$ cat config.mk
export PLATFORM = asap7
export DESIGN_NAME = can_rx_fifo_filter
export DESIGN_NICKNAME = d
export VERILOG_FILES = /design/src/rtl/can_pkg.sv /design/src/rtl/can_acc_filter.sv /design/src/rtl/can_rx_fifo_filter.sv
export SDC_FILE = /design/constraint.sdc
export NUM_CORES = 1
export LEC_CHECK = 0
export BUFFER_PORTS_ARGS = -buffer_cell BUFx2_ASAP7_75t_R
export CORE_MARGIN = 1
export CORE_UTILIZATION = 32
export CORNER = TC
export DETAILED_ROUTE_END_ITERATION = 10
export PLACE_DENSITY_LB_ADDON = 0.2
export RECOVER_POWER = 100
export SKIP_CTS_REPAIR_TIMING = 1
export SLEW_MARGIN = 10
export SYNTH_ARGS = -nofsm -noshare
export SYNTH_HDL_FRONTEND = slang
export SYNTH_HIERARCHICAL = 1
export SYNTH_MINIMUM_KEEP_SIZE = 0
export SYNTH_SLANG_ARGS = --single-unit
$ cat constraint.sdc
# times in ps, capacitances in fF
create_clock -name clk -period 1091 [get_ports clk]
set_input_delay 218.2 -clock clk [delete_from_list [all_inputs] [get_ports clk]]
set_output_delay 218.2 -clock clk [all_outputs]
set_load 10 [all_outputs]
$ cat src/rtl/can_pkg.sv
// can_pkg: register map, CTRL bit positions and the FIFO entry layout for the CAN receive FIFO.
package can_pkg;
    localparam logic [2:0] CAN_RF_CTRL       = 3'd0;
    localparam logic [2:0] CAN_RF_HEAD_ID    = 3'd1;
    localparam logic [2:0] CAN_RF_HEAD_INFO  = 3'd2;
    localparam logic [2:0] CAN_RF_HEAD_DATA0 = 3'd3;
    localparam logic [2:0] CAN_RF_HEAD_DATA1 = 3'd4;
    localparam logic [2:0] CAN_RF_FSEL       = 3'd5;
    localparam logic [2:0] CAN_RF_FKEY       = 3'd6;
    localparam logic [2:0] CAN_RF_FMASK      = 3'd7;

    localparam int CAN_CTRL_POP    = 8;
    localparam int CAN_CTRL_FLUSH  = 9;
    localparam int CAN_CTRL_OVFCLR = 10;

    localparam int CAN_ENTRY_W = 102;
    localparam logic [2:0] NO_FILTER_HIT = 3'd7;

    typedef struct packed {
        logic        ext;
        logic        rtr;
        logic [28:0] id;
        logic [3:0]  dlc;
        logic [63:0] data;
        logic [2:0]  hit;
    } can_entry_t;
endpackage

$ cat src/rtl/can_acc_filter.sv
// can_acc_filter: key/mask acceptance bank with lowest-index-wins priority match, output {accept, hit}.
module can_acc_filter
    import can_pkg::*;
#(
    parameter int NFILT = 4,
    localparam int SW = (NFILT > 1) ? $clog2(NFILT) : 1
) (
    input  logic             clk,
    input  logic             reset,
    input  logic [SW-1:0]    i_sel,
    input  logic             i_key_we,
    input  logic             i_mask_we,
    input  logic             i_en_we,
    input  logic [29:0]      i_wdata,
    input  logic [NFILT-1:0] i_en,
    input  logic [29:0]      i_frm_key,
    output logic [29:0]      o_key,
    output logic [29:0]      o_mask,
    output logic [NFILT-1:0] o_en,
    output logic [3:0]       o_match
);
    logic [29:0]      r_key  [NFILT];
    logic [29:0]      r_mask [NFILT];
    logic [NFILT-1:0] r_en;

    always_ff @(posedge clk) begin
        if (reset) begin
            r_en <= '0;
            for (int i = 0; i < NFILT; i++) begin
                r_key[i]  <= '0;
                r_mask[i] <= '0;
            end
        end else begin
            if (i_en_we) r_en <= i_en;
            if (i_key_we) r_key[i_sel] <= i_wdata;
            if (i_mask_we) r_mask[i_sel] <= i_wdata;
        end
    end

    // Scanning downwards lets the lowest-index hit overwrite any higher one.
    always_comb begin
        o_match = {(r_en == '0), NO_FILTER_HIT};
        for (int i = NFILT - 1; i >= 0; i--)
            if (r_en[i] && ((r_key[i] ^ i_frm_key) & r_mask[i]) == '0) o_match = {1'b1, 3'(i)};
    end

    assign o_key  = r_key[i_sel];
    assign o_mask = r_mask[i_sel];
    assign o_en   = r_en;
endmodule

$ cat src/rtl/can_rx_fifo_filter.sv
// can_rx_fifo_filter: filters received CAN frames and buffers accepted ones in a FIFO read over the register bus.
module can_rx_fifo_filter
    import can_pkg::*;
#(
    parameter int DEPTH = 4,
    parameter int NFILT = 4
) (
    input  logic        clk,
    input  logic        reset,
    input  logic        cs,
    input  logic [2:0]  rs,
    input  logic [3:0]  bytesel,
    input  logic [31:0] d,
    output logic [31:0] q,
    input  logic        frm_valid,
    input  logic        frm_ext,
    input  logic        frm_rtr,
    input  logic [28:0] frm_id,
    input  logic [3:0]  frm_dlc,
    input  logic [63:0] frm_data,
    output logic        irq,
    output logic [4:0]  fifo_count
);
    localparam int AW = $clog2(DEPTH);
    localparam int CW = AW + 1;
    localparam int SW = (NFILT > 1) ? $clog2(NFILT) : 1;
    localparam logic [3:0] NF = 4'(NFILT);

    can_entry_t    r_mem [DEPTH];
    can_entry_t    r_s1;
    logic          r_s1_valid;
    logic [AW-1:0] r_wp, r_rp;
    logic [CW-1:0] r_count;
    logic          r_ovf, r_irq;
    logic [3:0]    r_thresh;
    logic [1:0]    r_irqen;
    logic [2:0]    r_fsel;

    logic             w_wr, w_ctrl_wr, w_empty, w_full, w_pop, w_flush, w_ovfclr, w_push, w_ovf_ev;
    logic [4:0]       w_count5;
    can_entry_t       w_head;
    logic [29:0]      w_key, w_mask;
    logic [NFILT-1:0] w_en;
    logic [3:0]       w_match;

    assign w_wr      = cs && bytesel == 4'b1111;
    assign w_ctrl_wr = w_wr && rs == CAN_RF_CTRL;
    assign w_empty   = r_count == '0;
    assign w_full    = r_count == CW'(DEPTH);
    assign w_pop     = w_ctrl_wr && d[CAN_CTRL_POP] && !w_empty;
    assign w_flush   = w_ctrl_wr && d[CAN_CTRL_FLUSH];
    assign w_ovfclr  = w_ctrl_wr && d[CAN_CTRL_OVFCLR];
    // A same-cycle pop frees the slot before the push is judged.
    assign w_push    = r_s1_valid && !w_flush && (!w_full || w_pop);
    assign w_ovf_ev  = r_s1_valid && !w_flush && w_full && !w_pop;
    assign w_count5  = 5'(r_count);
    assign w_head    = w_empty ? '0 : r_mem[r_rp];

    can_acc_filter #(.NFILT(NFILT)) u_filt (
        .clk       (clk),
        .reset     (reset),
        .i_sel     (r_fsel[SW-1:0]),
        .i_key_we  (w_wr && rs == CAN_RF_FKEY),
        .i_mask_we (w_wr && rs == CAN_RF_FMASK),
        .i_en_we   (w_wr && rs == CAN_RF_FSEL),
        .i_wdata   (d[29:0]),
        .i_en      (d[8 +: NFILT]),
        .i_frm_key ({frm_ext, frm_id}),
        .o_key     (w_key),
        .o_mask    (w_mask),
        .o_en      (w_en),
        .o_match   (w_match)
    );

    always_ff @(posedge clk) begin
        if (reset) begin
            r_s1_valid <= 1'b0;
            r_s1       <= '0;
            r_wp       <= '0;
            r_rp       <= '0;
            r_count    <= '0;
            r_ovf      <= 1'b0;
            r_irq      <= 1'b0;
            r_thresh   <= 4'd1;
            r_irqen    <= 2'd0;
            r_fsel     <= 3'd0;
        end else begin
            r_s1_valid <= frm_valid && w_match[3] && !w_flush;
            r_s1       <= '{frm_ext, frm_rtr, frm_id, frm_dlc, frm_data, w_match[2:0]};
            if (w_push) r_mem[r_wp] <= r_s1;
            if (w_flush) begin
                r_wp    <= '0;
                r_rp    <= '0;
                r_count <= '0;
            end else begin
                r_wp    <= r_wp + AW'(w_push);
                r_rp    <= r_rp + AW'(w_pop);
                r_count <= r_count + CW'(w_push) - CW'(w_pop);
            end
            if (w_ovf_ev) r_ovf <= 1'b1;
            else if (w_ovfclr) r_ovf <= 1'b0;
            if (w_ctrl_wr) begin
                r_thresh <= (d[19:16] == 4'd0) ? 4'd1 : d[19:16];
                r_irqen  <= d[25:24];
            end
            if (w_wr && rs == CAN_RF_FSEL) r_fsel <= ({1'b0, d[2:0]} >= NF) ? 3'd0 : d[2:0];
            r_irq <= (r_irqen[0] && w_count5 >= {1'b0, r_thresh} && !w_empty) || (r_irqen[1] && r_ovf);
        end
    end

    always_comb begin
        q = '0;
        if (cs)
            case (rs)
                CAN_RF_CTRL:       q = {6'b0, r_irqen, 4'b0, r_thresh, 8'b0, r_ovf, w_full, w_empty, w_count5};
                CAN_RF_HEAD_ID:    q = {w_head.ext, w_head.rtr, 1'b0, w_head.id};
                CAN_RF_HEAD_INFO:  q = {21'b0, w_head.hit, 4'b0, w_head.dlc};
                CAN_RF_HEAD_DATA0: q = w_head.data[31:0];
                CAN_RF_HEAD_DATA1: q = w_head.data[63:32];
                CAN_RF_FSEL:       q = 32'({w_en, 5'b0, r_fsel});
                CAN_RF_FKEY:       q = {2'b0, w_key};
                CAN_RF_FMASK:      q = {2'b0, w_mask};
                default:           q = '0;
            endcase
    end

    assign irq        = r_irq;
    assign fifo_count = w_count5;
endmodule
# Yosys cells after proc, flatten, opt, wreduce, memory -nomap -nowiden
# Memory sizes are Yosys's and may differ from the RTL's. A register that Yosys moved wholly into a read port is not among the register bits.
# Index checks and enable logic that the tools add are counted.
dict set report totals {
  ff_bits 125
  latch_bits 0
  ramBits 648
  romBits 0
  in_bits 142
  out_inout_bits 38
  word_cells 120
  n_memories 3
}
dict set report classes {
  addsub 4
  multipliers 0
  div_mod_pow 0
  order_cmp 2
  eq_ne 9
  shift 0
  mux 33
  bitwise 8
  n_reduce_logical 43
}
# memory words word_bits read_ports rd_ports_with_merged_regs wr line
set memory_table {}
lappend memory_table {r_mem 4 102 1 1 1 can_rx_fifo_filter.sv:29} ;# can_entry_t r_mem [DEPTH];
lappend memory_table {u_filt.r_key 4 30 5 1 4 can_acc_filter.sv:22} ;# logic [29:0] r_key [NFILT];
lappend memory_table {u_filt.r_mask 4 30 5 1 4 can_acc_filter.sv:23} ;# logic [29:0] r_mask [NFILT];
# op count
set op_table {}
lappend op_table {{$pmux 32 s8} 1}
lappend op_table {{$and 30x30->30} 4}
lappend op_table {{$logic_not 30->1} 4}
lappend op_table {{$xor 30x30->30} 4}
lappend op_table {{$mux 102} 1}
lappend op_table {{$mux 30} 2}
lappend op_table {{$reduce_or 30->1} 2}
lappend op_table {{$mux 32} 1}
lappend op_table {{$logic_and 1x1->1} 22}
lappend op_table {{$mux 4} 5}
lappend op_table {{$eq 3x3->1 const B} 5}
lappend op_table {{$mux 1} 15}
lappend op_table {{$mux 2} 7}
lappend op_table {{$logic_not 4->1} 2}
lappend op_table {{$eq 3x2->1 const B} 2}
lappend op_table {{$logic_not 3->1} 2}
lappend op_table {{$add 2x1->2} 2}
lappend op_table {{$eq 4x4->1 const B} 1}
lappend op_table {{$ge 3x4->1} 1}
lappend op_table {{$logic_not 1->1} 4}
lappend op_table {{$reduce_or 2->1} 2}
lappend op_table {{$reduce_or 4->1} 1}
lappend op_table {{$add 3x1->3} 1}
lappend op_table {{$eq 3x1->1 const B} 1}
lappend op_table {{6 further kinds} 7}

# Depth between registers and ports, before layout
# Gate-level depths: netlist of run 1.
# An unclocked memory read counts as a cell.
dict set report depth {
  word_depth 11
  mapped_depth 12
  mapped_depth_nobuf 9
}

# Cells and area by module
# Netlist of run 1, hierarchy kept.
# mod n_inst cells_each area_per_inst_um2
set modules_own_cells {}
lappend modules_own_cells {can_rx_fifo_filter 1 2615 345.021}
lappend modules_own_cells {can_acc_filter 1 1541 204.062}

# Worst setup path before layout of run 1
# OpenSTA, ideal clock, no wires.
dict set report synth_timing {
  path_kind {input -> output}
  start {in rs[1]}
  end {out q[1]}
  t_arrival_ps 425.7
  required_ps 872.8
  slack_ps 447.1
  cell_stages 6
  cell_sequence {BUFx6f BUFx2 AND3x1 AO32x1 AO211x2 AO22x1}
}
dict set report synth_between {
  elab_chain_len 3
}
# element line
set synth_rtl {}
lappend synth_rtl {{from (decl)} can_rx_fifo_filter.sv:11} ;# input logic [2:0] rs,
lappend synth_rtl {{$eq 3x3->1, or another cell as far along} can_rx_fifo_filter.sv:114} ;# case (rs)
lappend synth_rtl {{$pmux 32 s8 *} can_rx_fifo_filter.sv:114}
lappend synth_rtl {{$mux 32 *} can_rx_fifo_filter.sv:113} ;# if (cs)
lappend synth_rtl {{to (decl)} can_rx_fifo_filter.sv:14} ;# output logic [31:0] q,
# Mark *: on every way between the ends. The rest lies on a longest branch, timed or not.

# Worst setup path in the final report of run 1
dict set report layout_timing {
  start {in reset}
  end {mem r_mem[3][62] (netlist name)}
}
dict set report layout_between {
  elab_chain_len 2
}
# element line
set layout_rtl {}
lappend layout_rtl {{from (decl)} can_rx_fifo_filter.sv:9} ;# input logic reset,
lappend layout_rtl {{$mux 1} can_rx_fifo_filter.sv:76} ;# if (reset) begin
lappend layout_rtl {{$mux 1 (not written as such)} can_rx_fifo_filter.sv:90} ;# if (w_push) r_mem[r_wp] <= r_s1;
lappend layout_rtl {{to (decl)} can_rx_fifo_filter.sv:29}
# No other way between the ends.

==> metrics.txt, run 1 <==
Worst-Skew Late Latency 108 ps; TritonCTS Sinks 772; Yosys reg bits a little under 800; RR Endpoint r_mem[3][62]; Lkg Pwr between 500 and 600 nW; Initial Util 32.13%; Clock Skews 11.74 ps; routed vias/inst slightly above 8; Rows 153; antenna cells 0; total negative setup slack 0 ps; relative slew slack -81.75%; total CTS buffers 45; Critical Path RT 1177 ps; H-tree depth 2; reg2reg start r_count[0]; Initial DRC Count 697; syn avg cell area 0.1321 µm²; R2R depth 6; maximum fanout along the worst path 93; root buffer cell BUFx8; R2R setup slack 480 ps; dpl hpwl 10,400 µm; fin crit period 956.0 ps; Peak Freq around 1000 MHz; WL final 15,310 µm; DIE AREA 0.001886 mm²; Area growth syn-to-layout 4.604%; via count between 30,000 and 40,000; Slew @ Worst Pin 581.6 ps; TritonCTS clock tree built; num ports 180; max cap viols 1; hold_sp r_mem[2][48]; peak supply drop 1579 µV; YS warnings 33; final worst slack 135.0 ps; CP Launch Type input port; largest net degree at the start of global routing around 130; Port Buffers about 180; fin crit share between 80 and 90%; RSZ-0062 raised after global routing false; Fin. Hold Viols 0; Min-Delay Endpoint r_mem[2][48]; predominant post-synthesis flop cell DFFHQNx1; DRC violations left 0; final setup violation count 0; antenna viol nets, final 0; crit end category flip-flop; Post-synth top cells 772 x DFFHQNx1, 470 x OA21x2, 434 x NAND2x1, 396 x INVx1, 326 x AND2x2; max-slew violation count 502; worst slack, placed around 270 ps; die height 43.42 µm; WL/cell 3.375 µm; Total GRT Usage under 10%; crit path DAT 1042 ps; ratio of cells with drive above 1 in the final layout 35.90%; cells after synthesis a little over 4,000; Power Dens Cells 3610 mW/mm²; Final #Nets 4,259; Cell variety after synth 43; Clock Path Buffers 3; vias in the first global route between 30,000 and 40,000; RePlAce Congestion 0.5864; hold crit path type reg -> reg; CORE AREA between 0.0015 and 0.002 mm²; Netlist Area Pre-Place between 500 and 600 µm²; ys async rst share 0%; critical path class in -> reg; status finished with violations; clock slew at reported path FFs 18 ps; post-synthesis sequential area ratio 41.00%; Yosys top cell by area DFFHQNx1; grt ovf 0; die width 43.42 µm; count leader, synth DFFHQNx1; drt pass-1 iters 4; share of Yosys cell area claimed by the top area cell type between 40% and 50%; top post-synthesis cells by area DFFHQNx1 41%, OA21x2 8.7%, NAND2x1 6.9%; global-route wire length before repair 21,140 µm; failing checks max-capacitance violations, max-slew violations; cell count of the worst hold path 1
-- worst max-delay path by stage --
| stage | from | to | slack [ps] | cells past startpoint |
|---|---|---|---|---|
| 2_1_floorplan | rs[1] | q[1] | 447 | 6 |
| 3_3_place_gp | rs[0] | q[0] | 273 | 7 |
| 3_5_place_dp | rs[0] | q[0] | 268 | 7 |
| 4_1_cts | r_fsel[1] | q[8] | 253 | 11 |
| 5_1_grt | reset | r_mem[1][63] | 123 | 8 |
| 6_report | reset | r_mem[3][62] | 135 | 8 |
-- cell usage in the layout, fill, tap and decap left out, types with 6 or more instances in the layout --
| cell type | n |
|---|---|
| AND2x2 | 326 |
| AND3x1 | 17 |
| AND4x1 | 22 |
| AO21x1 | 251 |
| AO222x2 | 27 |
| AO22x1 | 112 |
| AOI21x1 | 212 |
| AOI22x1 | 32 |
| BUFx10 | 9 |
| BUFx16f | 41 |
| BUFx2 | 208 |
| BUFx3 | 12 |
| BUFx4f | 6 |
| BUFx6f | 6 |
| DFFHQNx1 | 771 |
| INVx1 | 392 |
| INVx3 | 7 |
| NAND2x1 | 434 |
| NOR2x1 | 118 |
| OA211x2 | 231 |
| OA21x2 | 470 |
| OA22x2 | 12 |
| OAI21x1 | 182 |
| OAI22x1 | 16 |
| OR3x1 | 34 |
| OR4x1 | 12 |
| OR5x1 | 7 |
| XNOR2x1 | 26 |
| XNOR2x2 | 60 |
| XOR2x2 | 36 |
-- area by class of cell --
| cell class | count | area, µm² |
|---|---|---|
| clock inverters | 18 | 3.047 |
| clock buffers | 66 | 17.99 |
| tie cells | 2 | 0.08748 |
| fillers | 8064 | 1134 |
| flip-flops and latches | 772 | 225.1 |
| well taps | 383 | 11.17 |
| inverters | 397 | 17.48 |
| multi-input cells | 2673 | 282.1 |
| repair buffers | 225 | 17.41 |
-- logic make-up (layout without fill, tap and decap cells) --
family                   Yosys count  in the layout  share of synthesized area, %
AO/OA/AOI/OAI                   1566           1566                         31.79
XOR/XNOR                         122            122                         3.633
adder cells (fa/ha/maj)            1              1                       0.03717
buffers and inverters            710            706                         7.626
flip-flops                       772            772                         41.00
other                              1              2                      0.007966
AND/OR/NAND/NOR                  984            984                         15.91
-- metrics by stage --
step           util, %  cell area [µm²]  hold slack [ps]  power (mW)  cells
2_1_floorplan        -            549.1            53.39       1.359   4157
3_3_place_gp     32.41            553.8            54.33       1.414   4446
3_5_place_dp     32.42            554.1            54.80       1.416   4448
4_1_cts          33.66            575.1            54.76       2.085   4532
5_1_grt          33.61            574.4            55.24       2.126   4536
6_report         33.61            574.4            54.25       2.074   4536
-- flip-flops by register name, indices dropped and copies added (netlist names) --
signal	cells
r_mem	408
u_filt/r_key	120
u_filt/r_mask	120
r_s1	102
r_thresh	4
u_filt/o_en	4
r_count	3
r_fsel	2
r_irqen	2
r_rp	2
r_wp	2
irq	1
r_ovf	1
r_s1_valid	1
-- report_power, final --
group	internal (mW)	switching (mW)	total [mW]
sequential	1.01	0.0716	1.09
combinational	0.162	0.138	0.300
clock	0.359	0.329	0.687
total	1.54	0.538	2.07
-- per-layer routing --
| metal | track usage [%] | wire length, µm | part of all wire, % | vias up |
|---|---|---|---|---|
| M1 | - | - | - | 13910 |
| M2 | 23.83 | 6762 | 44 | 21300 |
| M3 | 17.85 | 6984 | 46 | 1582 |
| M4 | 2.612 | 1274 | 8.3 | 171 |
| M5 | 1.304 | 287 | 1.9 | 0 |
| M6 | 0 | 0 | 0 | 0 |
| M7 | 0 | 0 | 0 | - |
-- critical path: stages --
cell and delay, ps:
BUFx2 73, BUFx2 217, OR3x1 64, AOI211x1 12, BUFx2 74, BUFx2 120
NAND2x1 47, OA21x2 29
(Power assumes the default switching activity.)
==> inputs of run 2 (changes only) <==
- CELL_PAD_IN_SITES_DETAIL_PLACEMENT: unset -> 1
- CELL_PAD_IN_SITES_GLOBAL_PLACEMENT: unset -> 2
- REMOVE_ABC_BUFFERS: unset -> 1
- SYNTH_HIERARCHICAL: 1 -> unset
- SYNTH_MINIMUM_KEEP_SIZE: 0 -> unset
==> run 2 against run 1 <==
- die area fell by 1.9%
- worst setup slack better by 24 ps
- first-iteration DRC count grew 3.9%
- cell count is 2.3% lower
- synthesized cell count fell by 2.6%
- the flow finishes with violations (max-slew violations)
- register-to-register slack worse by 51 ps
- critical endpoint is now q[7]
- combinational power barely moved
==> metrics.txt, run 2 <==
status finished with violations; failing checks max-slew violations; Yosys top cell by area DFFHQNx1; Initial DRC Count 724 (+3.9%); Slowest Stage Delay on Critical Path 203 ps (-14 ps); drt pass-1 iters 4 (unchanged); WL/cell 3.588 µm (+6.3%); final core utilization 33.73% (+0.11 points); CORE AREA 0.001669 mm² (-2.3%); via count 36,700 (-0.70%); most common cell after layout, fill and taps aside DFFHQNx1; M4 Routed Length 836 µm (-34%); CP Launch Type flip-flop; post-synthesis sequential area ratio 41.94% (+0.94 points); WL M2 7273 µm (+7.6%); RePlAce Congestion 0.5658 (-3.5%); WL final 15,900 µm (+3.8%); total negative setup slack 0 ps (unchanged); root buffer cell BUFx8; syn avg cell area 0.1329 µm² (+0.62%); cells after synthesis 4,048 (-2.6%); Most flops, register r_mem; Total GRT Usage 10.02% (+0.69 points); fin crit share 85.46% (-2.2 points); Worst path slowest cell INVx1; max-slew violation count 111 (-78%); Initial Util 32.25% (+0.11 points); die width 43.01 µm (-0.96%); ratio of cells with drive above 1 in the final layout 36.72% (+0.82 points); Worst-Skew Late Latency 106 ps (-3 ps); peak supply drop 1257 µV (-20%); YS warnings 1 (-97%); most frequent cells in the layout 770 x DFFHQNx1, 452 x NAND2x1, 363 x INVx1, 363 x AND2x2, 302 x OA21x2; max cap viols 0 (-1); routed wl M3 7414 µm (+6.2%); Lkg Pwr 554.6 nW (-1.5%); count leader, synth DFFHQNx1; top post-synthesis cells by area DFFHQNx1 42%, NAND2x1 7.3%, OA211x2 6.2%; share of Yosys cell area claimed by the top area cell type 41.94% (+0.94 points); maximum fanout along the worst path 39 (-58%); relative slew slack -38.77% (+43 points); crit path DAT 714 ps (-328 ps); Area growth syn-to-layout 4.584% (about the same); Yosys reg bits 774 (+0.26%); Netlist Area Pre-Place 538.1 µm² (-2.0%); TritonCTS clock tree built; Peak Freq 1073 MHz (+2.5%); hold crit path type reg -> reg; hold_ws 50.90 ps (-3.352 ps); Cell variety after synth 38 (-12%); vias in the first global route 32,490 (+4.7%); antenna viol nets, final 0 (unchanged); global-route wire length before repair 22,160 µm (+4.8%); num ports 180 (unchanged); Post-synth top cells 774 x DFFHQNx1, 452 x NAND2x1, 364 x INVx1, 363 x AND2x2, 302 x OA21x2; routed vias/inst 8.285 (+1.7%); antenna cells 0 (unchanged); Critical Path RT 873 ps (-305 ps); total CTS buffers 46 (+2.2%); Clock Skews 10.73 ps (-1.006 ps); ys async rst share 0% (unchanged); Port Buffers 175 (unchanged); RSZ-0062 raised after global routing false; grt ovf 0 (unchanged); DIE AREA 0.001850 mm² (-1.9%); final setup violation count 0 (unchanged); TritonCTS Sinks 774 (+0.26%); Largest regs r_mem (408), u_filt.r_key (120), u_filt.r_mask (120); H-tree depth 2 (unchanged); Largest register FFs 408 (unchanged); fin crit period 932.4 ps (-23.66 ps); Rows 151 (-1.3%); Clock Path Buffers 3 (unchanged); Slew @ Worst Pin 444.1 ps (-137.5 ps); Power Dens Cells 3778 mW/mm² (+4.6%); dpl hpwl 10,500 µm (+1.0%); crit path cell chain INVx1 -> BUFx2 -> OAI21x1 -> AO21x1 -> AO21x1 -> AO221x1 -> OA211x2 -> BUFx2; crit end category primary output; predominant post-synthesis flop cell DFFHQNx1; die height 43.01 µm (-0.96%); critical path class reg -> out; clock slew at reported path FFs 17 ps (about the same); Final #Nets 4,159 (-2.3%); DRC violations left 0 (unchanged); largest net degree at the start of global routing 136 (+5.4%); Fin. Hold Viols 0 (unchanged)
[run 2: metrics by stage]
stage	worst slack, ps	instance area (µm²)	total power [mW]	instances
6_report	158.6	562.8	2.126	4430
2_1_floorplan	-1416	512.1	1.402	3720
3_5_place_dp	270.1	543.6	1.465	4343
3_3_place_gp	271.6	543.6	1.461	4343
4_1_cts	233.2	564.1	2.141	4427
5_1_grt	129.7	562.8	2.186	4430
[run 2: logic make-up (layout without fill, tap and decap cells)]
family	Yosys count	after routing	share of synthesized area (%)
AOI/OAI and AO/OA	1296	1296	26.59
xor gates and xnor gates	125	125	3.725
adders and majority gates	3	3	0.08670
buffers and inverters	694	697	7.814
DFF	774	774	41.94
other	1	2	0.008128
and+or+nand+nor	1155	1155	19.84
[run 2: layout make-up]
cell class,instances,area (µm²)
clock buffer,73,19.38
clock inverter,11,1.079
fill,9160,1106
inverter,365,16.01
multi-input combinational,2579,270.0
sequential,774,225.8
tap,378,11.02
tie,2,0.08748
timing repair buffer,248,19.42
[run 2: worst max-delay path, delay by kind of cell, from the launching register on]
family | cells | cell delay (ps)
buffers and inverters | 3 | 326
AOI/OAI and AO/OA | 5 | 139
DFF | 1 | 125
[run 2: where the power goes]
group | internal, mW | switching (mW)
clock | 0.375 | 0.318
sequential | 1.04 | 0.0913
combinational | 0.161 | 0.136
total | 1.58 | 0.545
[run 2: worst paths after layout]
check,start,cells past startpoint,end,slack (ps)
hold / removal,r_mem[2][39],1,r_mem[2][39],51
hold reg to reg,r_mem[2][39],1,r_mem[2][39],51
setup / recovery,flip-flop,8,q[7],159
setup reg to reg,r_count[1],8,r_mem[0][98],429
[run 2: routing by layer]
layer	vias up	GRT usage (%)	part of all wire (%)
M1	13610	-	-
M2	21540	25.46	46
M3	1324	19.88	47
M4	227	1.777	5.3
M5	2	1.653	2.3
M6	0	0	0
M7	-	0	0
==> inputs of run 3 (changes only) <==
- CELL_PAD_IN_SITES_DETAIL_PLACEMENT: 1 -> 0
- CELL_PAD_IN_SITES_GLOBAL_PLACEMENT: 2 -> 1
==> run 3 against run 2 <==
- the run still ends with max-slew violations unresolved
- first-iteration DRC count fell by 3.0%
- final area fell by 0.38%
- largest cell class unchanged
- combinational power barely moved
- sequential power barely moved
- critical path type unchanged
- register-to-register slack got worse by 65 ps
- critical endpoint is now q[6]
- flip-flop and latch count did not move
==> metrics.txt, run 3 (synthesized netlist as in run 2, its figures left out) <==
status finished with violations; failing checks max-slew violations; root buffer cell BUFx8; dpl hpwl 9990 µm (-4.9%); Critical Path RT 873 ps (about the same); num ports 180 (unchanged); max-slew violation count 555 (+400%); critical path depth 7 (-1); Slowest Stage Delay on Critical Path 186 ps (-17 ps); H-tree depth 2 (unchanged); CORE AREA 0.001669 mm² (unchanged); ratio of cells with drive above 1 in the final layout 36.52% (-0.20 points); Most flops, register r_mem; Lkg Pwr 550.4 nW (-0.75%); vias in the first global route 31,240 (-3.8%); CP Launch Type flip-flop; Final #Nets 4,142 (-0.41%); WL/cell 3.497 µm (-2.5%); Inst Count DP 4,328 (-0.35%); most frequent cells in the layout 770 x DFFHQNx1, 452 x NAND2x1, 363 x AND2x2; TritonCTS Sinks 774 (unchanged); grt ovf 0 (unchanged); peak supply drop 1148 µV (-8.6%); maximum fanout along the worst path 47 (+21%); RePlAce Congestion 0.5700 (+0.74%); clock slew at reported path FFs 17 ps (about the same); crit path cell chain INVx1 -> OA211x2 -> AO21x1 -> AO21x1 -> AO221x1 -> OA211x2 -> BUFx2; R2R depth 9 (+1); Rows 151 (unchanged); Power Dens Cells 3770 mW/mm² (-0.20%); Largest register FFs 408 (unchanged); relative slew slack -44.23% (-5.5 points); Total GRT Usage 9.731% (-0.29 points); WP buf/inv 2 (-1); Clock Skews 9.839 ps (-0.8917 ps); Slew @ Worst Pin 461.5 ps (+17.47 ps); antenna cells 0 (unchanged); Initial Util 32.25% (unchanged); R2R setup slack 364 ps (-65 ps); WL M2 6873 µm (-5.5%); final setup violation count 0 (unchanged); Worst-Skew Late Latency 106 ps (about the same); routed vias/inst 8.199 (-1.0%); cell count of the worst hold path 1 (unchanged); total CTS buffers 46 (unchanged); DIE AREA 0.001850 mm² (unchanged); via count 36,190 (-1.4%); Port Buffers 175 (unchanged); largest net degree at the start of global routing 89 (-35%); non-filler cells, final 4,414 (-0.36%); Initial DRC Count 702 (-3.0%); routed wl M3 7194 µm (-3.0%); global-route wire length before repair 21,540 µm (-2.8%); drt pass-1 iters 4 (unchanged); fin crit share 85.67% (+0.21 points); crit path DAT 716 ps (+2 ps); TritonCTS clock tree built; die height 43.01 µm (unchanged); Design Power 2.114 mW (-0.58%); Largest regs r_mem (408), u_filt.r_key (120), u_filt.r_mask (120); crit end category primary output; critical path's top delay family compound AO/OA/AOI/OAI gates; die width 43.01 µm (unchanged); Worst path slowest cell INVx1; Area growth syn-to-layout 4.188%; Fin. Hold Viols 0 (unchanged); antenna viol nets, final 0 (unchanged); hold crit path type reg -> reg; Clock Path Buffers 3 (unchanged); most common cell after layout, fill and taps aside DFFHQNx1; RSZ-0062 raised after global routing false; WL final 15,440 µm (-2.9%); M4 Routed Length 992 µm (+19%); Peak Freq 1070 MHz (-0.25%); DRC violations left 0 (unchanged); critical path class reg -> out; max cap viols 0 (unchanged); fin crit period 934.7 ps (+2.300 ps)
## run 3: cell types whose count changed in the layout (fill, tap and decap cells not counted), sizes merged
cell	previous run	this run
BUF	321	309
INV	375	371
## run 3: where the power goes
part	switching [mW]	internal, mW	leakage [nW]
Clock	0.315	0.366	30.1
Combinational	0.135	0.162	347
Sequential	0.0912	1.04	173
Total	0.541	1.57	550
## run 3: final cells by class
cell class	count	area [µm²]
clock buffer	78	19.22
timing repair buffer	231	17.67
sequential	774	225.8
clock inverter	7	0.8311
multi-input combinational	2579	270.0
tie	2	0.08748
fill	7946	1108
inverter	365	16.04
tap	378	11.02
## run 3: path summary, 6_finish.rpt
path	startpoint	endpoint
hold / removal	r_mem[2][66]	r_mem[2][66]
hold reg to reg	r_mem[2][66]	r_mem[2][66]
setup / recovery	flip-flop	q[6]
setup reg to reg	r_count[1]	r_mem[1][60]
## run 3: through the flow
step | utilization (%) | hold slack [ps] | setup slack, ps | instance area [µm²] | TNS, ps
after global placement | 32.49 | 51.09 | 244.3 | 542.2 | 0
final | 33.60 | 50.95 | 156.3 | 560.7 | 0
after floorplan | - | 50.05 | -1416 | 512.1 | -59022
after detailed placement | 32.49 | 51.60 | 239.5 | 542.2 | 0
after CTS | 33.69 | 51.59 | 230.6 | 562.2 | 0
after global routing | 33.60 | 52.19 | 136.6 | 560.7 | 0
## run 3: routing by layer
metal  up-vias  GRT usage, %  share of wire, %
M7           -             0                 0
M6           0             0                 0
M5           0         1.730               2.4
M4         211         2.203               6.4
M3        1495         19.06                47
M2       20910         24.44                45
M1       13580             -                 -
